$ cat config.mk
export PLATFORM = ihp-sg13g2
export DESIGN_NAME = imem_loader
export DESIGN_NICKNAME = d
export VERILOG_FILES = /design/src/rtl/imem_loader.sv
export SDC_FILE = /design/constraint.sdc
export NUM_CORES = 1
export LEC_CHECK = 0
export ABC_AREA = 1
export BUFFER_PORTS_ARGS = -buffer_cell sg13g2_buf_1
export CAP_MARGIN = 20
export CORE_AREA = 17 17 147 150
export DETAILED_ROUTE_END_ITERATION = 7
export DIE_AREA = 0 0 164 167
export SYNTH_ARGS = -nofsm -noshare
export SYNTH_HDL_FRONTEND = slang
export SYNTH_SLANG_ARGS = --single-unit
$ cat constraint.sdc
create_clock -name clk -period 2.1 [get_ports clk]
set_input_delay 0.21 -clock clk [delete_from_list [all_inputs] [get_ports clk]]
set_output_delay 0.21 -clock clk [all_outputs]
set_load 0.05 [all_outputs]
$ cat src/rtl/imem_loader.sv
// imem_loader
//   Streams a program from a valid/ready source into instruction memory
//   while holding the core in reset, then releases the core.
//   A load starts on a one-cycle start pulse from IDLE or RUN. Each accepted
//   word is written one cycle later at consecutive word addresses. The load
//   ends on the terminator word (END_WORD, which is itself written) or when
//   the last address has been written without a terminator (overflow).
//
//   Optional feature, macro IMEM_LOADER_PAD_EN: after a terminator that is
//   not at the last address, a PAD state fills the rest of memory with
//   END_WORD, one word per cycle, before the core is released.
//
// Ports
//   clk         system clock, rising edge
//   rst         asynchronous reset, active low
//   start       one-cycle load request (ignored while busy)
//   in_valid    source presents in_data
//   in_data     program word
//   in_ready    loader accepts a word this cycle (LOAD only)
//   imem_we     memory write strobe
//   imem_addr   memory word address
//   imem_wdata  memory write data
//   cpu_rst     active-high core reset, low only in RUN
//   busy        load (or pad) in progress
//   done        load complete, core running
//   overflow    memory filled without a terminator
//   word_count  words written by the last/current load, terminator included
module imem_loader #(
    parameter int unsigned ADDR_W   = 8,
    parameter logic [31:0] END_WORD = 32'hFFFF_FFFF
) (
    input  logic              clk,
    input  logic              rst,
    input  logic              start,
    input  logic              in_valid,
    input  logic [31:0]       in_data,
    output logic              in_ready,
    output logic              imem_we,
    output logic [ADDR_W-1:0] imem_addr,
    output logic [31:0]       imem_wdata,
    output logic              cpu_rst,
    output logic              busy,
    output logic              done,
    output logic              overflow,
    output logic [ADDR_W:0]   word_count
);

`ifdef IMEM_LOADER_PAD_EN
    typedef enum logic [1:0] {IDLE, LOAD, PAD, RUN} state_e;
`else
    typedef enum logic [1:0] {IDLE, LOAD, RUN} state_e;
`endif

    localparam logic [ADDR_W-1:0] ADDR_LAST = '1;
    localparam logic [ADDR_W-1:0] ADDR_ONE  = 1;
    localparam logic [ADDR_W:0]   CNT_ONE   = 1;

    state_e            state_q;
    logic [ADDR_W-1:0] addr_q;      // address the next word goes to
    logic [ADDR_W:0]   cnt_q;
    logic              we_q;
    logic [ADDR_W-1:0] waddr_q;
    logic [31:0]       wdata_q;
    logic              cpu_rst_q;
    logic              busy_q;
    logic              done_q;
    logic              ovf_q;

    logic is_end;
    logic at_last;

    assign is_end  = (in_data == END_WORD);
    assign at_last = (addr_q == ADDR_LAST);

    always_ff @(posedge clk or negedge rst) begin
        if (!rst) begin
            state_q   <= IDLE;
            addr_q    <= '0;
            cnt_q     <= '0;
            we_q      <= 1'b0;
            waddr_q   <= '0;
            wdata_q   <= '0;
            cpu_rst_q <= 1'b1;
            busy_q    <= 1'b0;
            done_q    <= 1'b0;
            ovf_q     <= 1'b0;
        end else begin
            // write strobe is a single-cycle pulse unless re-armed below
            we_q <= 1'b0;
            case (state_q)
                IDLE, RUN: begin
                    if (start) begin
                        state_q   <= LOAD;
                        addr_q    <= '0;
                        cnt_q     <= '0;
                        done_q    <= 1'b0;
                        ovf_q     <= 1'b0;
                        busy_q    <= 1'b1;
                        cpu_rst_q <= 1'b1;
                    end
                end
                LOAD: begin
                    if (in_valid) begin
                        we_q    <= 1'b1;
                        waddr_q <= addr_q;
                        wdata_q <= in_data;
                        addr_q  <= addr_q + ADDR_ONE;   // wraps to 0 after the last word
                        cnt_q   <= cnt_q + CNT_ONE;
                        if (is_end || at_last) begin
                            ovf_q <= !is_end;
`ifdef IMEM_LOADER_PAD_EN
                            // a terminator at the last address leaves nothing to pad
                            if (is_end && !at_last) begin
                                state_q <= PAD;
                            end else begin
                                state_q   <= RUN;
                                busy_q    <= 1'b0;
                                done_q    <= 1'b1;
                                cpu_rst_q <= 1'b0;
                            end
`else
                            state_q   <= RUN;
                            busy_q    <= 1'b0;
                            done_q    <= 1'b1;
                            cpu_rst_q <= 1'b0;
`endif
                        end
                    end
                end
`ifdef IMEM_LOADER_PAD_EN
                PAD: begin
                    we_q    <= 1'b1;
                    waddr_q <= addr_q;
                    wdata_q <= END_WORD;
                    addr_q  <= addr_q + ADDR_ONE;
                    if (at_last) begin
                        state_q   <= RUN;
                        busy_q    <= 1'b0;
                        done_q    <= 1'b1;
                        cpu_rst_q <= 1'b0;
                    end
                end
`endif
                default: state_q <= IDLE;
            endcase
        end
    end

    assign in_ready   = (state_q == LOAD);
    assign imem_we    = we_q;
    assign imem_addr  = waddr_q;
    assign imem_wdata = wdata_q;
    assign cpu_rst    = cpu_rst_q;
    assign busy       = busy_q;
    assign done       = done_q;
    assign overflow   = ovf_q;
    assign word_count = cnt_q;

endmodule

==> results.cfg, run 1 <==
[status]
violations = max-fanout violations
outcome = complete, but fails checks

[sta]
whs_ns = 0.0763
rsz0062_at_grt = false
setup_ws_ns = 0.892
fmax_ghz = 0.828
fin_crit_sh = 0.575
finClkSkew_ns = 0.00873
finalCriticalPeriod_ns = 1.21
worstMarginPinSlew_ns = 0.255
hold_violations = 0
slew-limit-headroom = 0.898
drv_slew = 0
fin_setup_tns_ns = 0
setup_viol = 0
drv_fanout = 1

[worst_setup_path]
end_kind = flop
arrival_ns = 1.42
ff2ff_path_depth = 5
worstSetupStartpointType = flop
worst_ep_required_time_ns = 2.31
r2r_start = state_q[0]$_DFFE_PN0P_
cp-startpoint = state_q[0]$_DFFE_PN0P_
worstPathMaxFanout = 8
critPathKind = reg -> reg
regToRegSetupSlack_ns = 0.89
r2r-end = imem_wdata[24]$_DFFE_PN0P_

[floorplan]
core_um2 = 16700
core.rowCount = 34
die_y_um = 167
io_pins = 91
die_w_um = 164
dieArea_um2 = 27400
tapCellCount = 0
initial_core_util = 0.297

[place]
dp.cells = 350
io_buffers = 90
dpl.hpwl_um = 7910
placed_area_um2 = 5660
gp_congestion = 0.471
pre_cts_slack_ns = 0.827

[detailed_routing]
avgViaCountPerCell = 5.54
routed-via-count = 2033
wl_metal2_um = 5020
drtPass1Iterations = 4
dr_wl_metal4_um = 12
drt-initial-drc-count = 101
metal3_length_um = 4830
wirelength_um = 9860
ant_nets = 0
wl_per_cell_um = 26.9
drc = 0

[grt]
grt_pass1_wl_um = 15300
grt_pass1_vias = 2354
grt-ovfl-total = 0
grt_usage = 0.0510
grt_max_degree = 17
antenna_found_initial = 0

[synthesis]
yosysTopAreaCell = dfrbpq_1
avgSynthCellArea_um2 = 19.9
synthCells = 249
ys_ff_latch = 64
yosys.area.top_type_share = 0.633
syn_area_um2 = 4950
seq_area_frac_synth = 0.633
synthTopCellsByCount = dfrbpq_1 (64), nand2_1 (40), mux2_1 (33), nor2_1 (29), inv_1 (23)
ys.flop_type = dfrbpq_1
synthTopCellsByArea = dfrbpq_1 (63%), mux2_1 (12%), nand2_1 (5.9%)
yosysWarnings = 1
ys_types = 26
yosysMostFrequentCell = dfrbpq_1
synth_nets = 285

[cts]
cts.sinks = 64
cts.clk_slew.worst_paths_ns = 0.03
clockBufferDepth = 2
post-cts-setup-buffer-count = 0
clock-root-buffer = buf_4
cts_made_buffers = 17
cts_tree = built
clock_latency_ns = 0.33
cts_resized = 0
h-tree-depth = 4
cts_hold_buffers = 0

[finish]
final_cells = 367
final_nets = 405
n_antenna_cell = 0
stdcell_area_um2 = 6050
drive_above_1_share = 0.0708
syn_to_final_growth_pct = 22.3

[power]
p_leak_uw = 0.689
power_density_nw_per_um2 = 836
ir_worst_vdd_mv = 4.06

[job]
cap_violations = 0

[worst_hold_path]
hold_path.startpoint = in_data[30]
worstHoldPathCells = 2
hold_class = in -> reg
min_to = imem_wdata[30]$_DFFE_PN0P_
through the flow:
stage           util  power [µW]
3_5_place_dp   0.340        4200
4_1_cts        0.364        5130
5_1_grt        0.364        5320
3_3_place_gp   0.340        4180
2_1_floorplan      -        3760
6_report       0.364        5060
cells in the final DEF (no fill, tap or decap), drive strengths merged:
cell,count
buf,124
dfrbpq,64
nand2,42
mux2,33
nor2,32
inv,25
a21oi,14
nor3,9
nand3,6
o21ai,5
nor2b,4
nand4,2
and3,1
a21o,1
and2,1
a22oi,1
nand2b,1
nand3b,1
xnor2,1
routing by layer:
layer / vias up / global-route usage / part of all wire
Metal1: 1108 / - / -
Metal2: 921 / 0.114 / 0.51
Metal3: 4 / 0.0914 / 0.49
Metal4: 0 / 0 / 0.0012
Metal5: - / 0 / 0
how the worst max path moves through the flow:
stage,end,slack [ns],cells after the start
6_report,imem_wdata[24]$_DFFE_PN0P_,0.89,5
5_1_grt,cpu_rst$_DFFE_PN1P_,0.75,6
4_1_cts,imem_wdata[24]$_DFFE_PN0P_,0.85,5
3_5_place_dp,imem_wdata[3]$_DFFE_PN0P_,0.83,6
3_3_place_gp,done$_DFFE_PN0P_,0.87,9
2_1_floorplan,word_count[8]$_DFFE_PN0P_,1.04,8
layout make-up:
type / count / area, µm²
Fill cell: 1076 / 10600
Sequential cell: 64 / 3140
Multi-Input combinational cell: 154 / 1610
Timing Repair Buffer: 107 / 778
Clock buffer: 17 / 392
Inverter: 25 / 143
logic make-up after synthesis:
| group | share of synthesized area |
|---|---|
| flops | 0.633 |
| buf+inv | 0.0422 |
| compound gates | 0.0396 |
| mux | 0.121 |
| simple gates | 0.161 |
| xor+xnor | 0.00293 |
worst max-delay path, cell delays in order (launching register included):
cell      delay, ns
dfrbpq_1       0.21
nand2_2        0.07
nor2_2         0.14
buf_1          0.19
buf_1          0.25
mux2_1         0.22
flip-flops by register name, indices dropped and copies added, names as in the netlist:
register and flops:
word_count 9, imem_addr 8, addr_q 8, done 1, cpu_rst 1, imem_we 1
imem_wdata 32, state_q 2, busy 1, overflow 1
where the power goes:
group,internal (µW),switching (µW)
Clock,573,335
Sequential,2340,167
Combinational,469,1180
Total,3380,1680
No activity file was read; power rests on OpenSTA's default activity.
==> run 2, diff against run 1 <==
==> constraint.sdc (replaced) <==
create_clock -name clk -period 1.14 [get_ports clk]
set_input_delay 0.114 -clock clk [delete_from_list [all_inputs] [get_ports clk]]
set_output_delay 0.114 -clock clk [all_outputs]
set_load 0.05 [all_outputs]
==> results.cfg, run 2 (synthesis gave the netlist of run 1 again) <==
[status]
outcome = complete, but fails checks
violations = max-fanout violations

[floorplan]
dieArea_um2 = 27400
initial_core_util = 0.297
die_w_um = 164
die_y_um = 167
tapCellCount = 0
core.rowCount = 34
io_pins = 91
core_um2 = 16700

[finish]
n_antenna_cell = 0
final_common_cell = buf_1
final_cell_mix = buf_1 (107), dfrbpq_1 (64), nand2_1 (39)
final_nets = 448
stdcell_area_um2 = 6770
final_cells = 410
largest_reg_flops = 32
syn_to_final_growth_pct = 36.8
drive_above_1_share = 0.0976

[detailed_routing]
drc = 0
drt-initial-drc-count = 116
drtPass1Iterations = 4
avgViaCountPerCell = 5.38
ant_nets = 0
wirelength_um = 10800
wl_per_cell_um = 26.3
routed-via-count = 2204

[worst_setup_path]
worstSetupStartpointType = flop
critPathSlowestCell = buf_1
crit_family = buffers and inverters
ff2ff_path_depth = 7
cp_cell_sequence = nand2_2 -> inv_1 -> buf_1
crit_buf_inv = 2
worstPathMaxFanout = 4
worst_ep_required_time_ns = 1.03
critPathKind = reg -> out
r2r_start = state_q[0]$_DFFE_PN0P_
r2r-end = imem_addr[4]$_DFFE_PN0P_
regToRegSetupSlack_ns = 0.14
cpPeakStageDelay_ns = 0.24
arrival_ns = 0.92
end_kind = output pin

[worst_hold_path]
hold_class = in -> reg
min_to = state_q[0]$_DFFE_PN0P_
worstHoldPathCells = 3
hold_path.startpoint = start

[sta]
setup_ws_ns = 0.106
drv_fanout = 1
slew-limit-headroom = 0.903
fin_crit_sh = 0.907
drv_slew = 0
worstMarginPinSlew_ns = 0.242
rsz0062_at_grt = false
finClkSkew_ns = 0.00225
setup_viol = 0
fin_setup_tns_ns = 0
finalCriticalPeriod_ns = 1.03
hold_violations = 0
fmax_ghz = 0.967

[place]
dp.cells = 359
pre_cts_slack_ns = 0.0449
io_buffers = 90
gp_congestion = 0.486
placed_area_um2 = 5830
dpl.hpwl_um = 7910

[grt]
grt-ovfl-total = 0
grt_pass1_wl_um = 16900
antenna_found_initial = 0
grt_pass1_vias = 2489
grt_usage = 0.0559
grt_max_degree = 17

[cts]
cts.clk_slew.worst_paths_ns = 0.03
h-tree-depth = 4
cts_tree = built
cts_made_buffers = 17
clock_latency_ns = 0.33
clock-root-buffer = buf_4
cts.sinks = 64
clockBufferDepth = 2

[power]
power_density_nw_per_um2 = 1400
power_uw = 9480
ir_worst_vdd_mv = 6.69
p_leak_uw = 0.666

[job]
cap_violations = 0
run 2: layer usage:
layer	share of wire	vias up	wire length [µm]	track usage
Metal5	0	-	0	0
Metal4	0.0048	0	52	0
Metal3	0.46	12	4930	0.0915
Metal2	0.54	991	5820	0.136
Metal1	-	1201	-	-
run 2: layout make-up:
class	count	area, µm²
Clock buffer	17	392
Fill cell	1002	9890
Inverter	25	143
Multi-Input combinational cell	154	1620
Sequential cell	64	3140
Timing Repair Buffer	150	1480
run 2: worst max-delay path by stage:
| stage | start | endpoint | slack (ns) | cells after the start |
|---|---|---|---|---|
| finish | state_q[0]$_DFFE_PN0P_ | in_ready | 0.11 | 3 |
| global placement | in_data[9] | cpu_rst$_DFFE_PN1P_ | 0.05 | 9 |
| detailed placement | in_data[9] | cpu_rst$_DFFE_PN1P_ | 0.04 | 9 |
| global route | word_count[1]$_DFFE_PN0P_ | word_count[8]$_DFFE_PN0P_ | 0.0005 | 8 |
| CTS | in_data[9] | cpu_rst$_DFFE_PN1P_ | 0.03 | 10 |
| floorplan | word_count[1]$_DFFE_PN0P_ | word_count[8]$_DFFE_PN0P_ | 0.08 | 8 |
run 2: report_power, final:
part           total [µW]  switching, µW  internal [µW]
clock network        1670            610           1050
registers            4610            304           4310
logic                3210           2220            982
total                9480           3140           6350
run 2: repair_timing:
action / CTS / global route
endpoints found under the hold margin: 32 / 0
setup endpoints to repair: 0 / 6
gates resized for setup: 0 / 4
hold buffers: 32 / 0
setup buffers: 0 / 2
run 2: stage by stage:
stage                     hold WS (ns)   util
final                           0.0243  0.406
after global routing            0.0168  0.406
after CTS                      0.00582  0.405
after detailed placement         0.280  0.350
after global placement           0.277  0.350
after floorplan                  0.211      -
run 2: worst register-to-register path: stages (launching register included):
cell,delay (ns)
dfrbpq_1,0.20
nand2_2,0.07
nor2_2,0.09
buf_8,0.10
buf_1,0.14
buf_1,0.16
nor2_1,0.06
a21oi_1,0.06
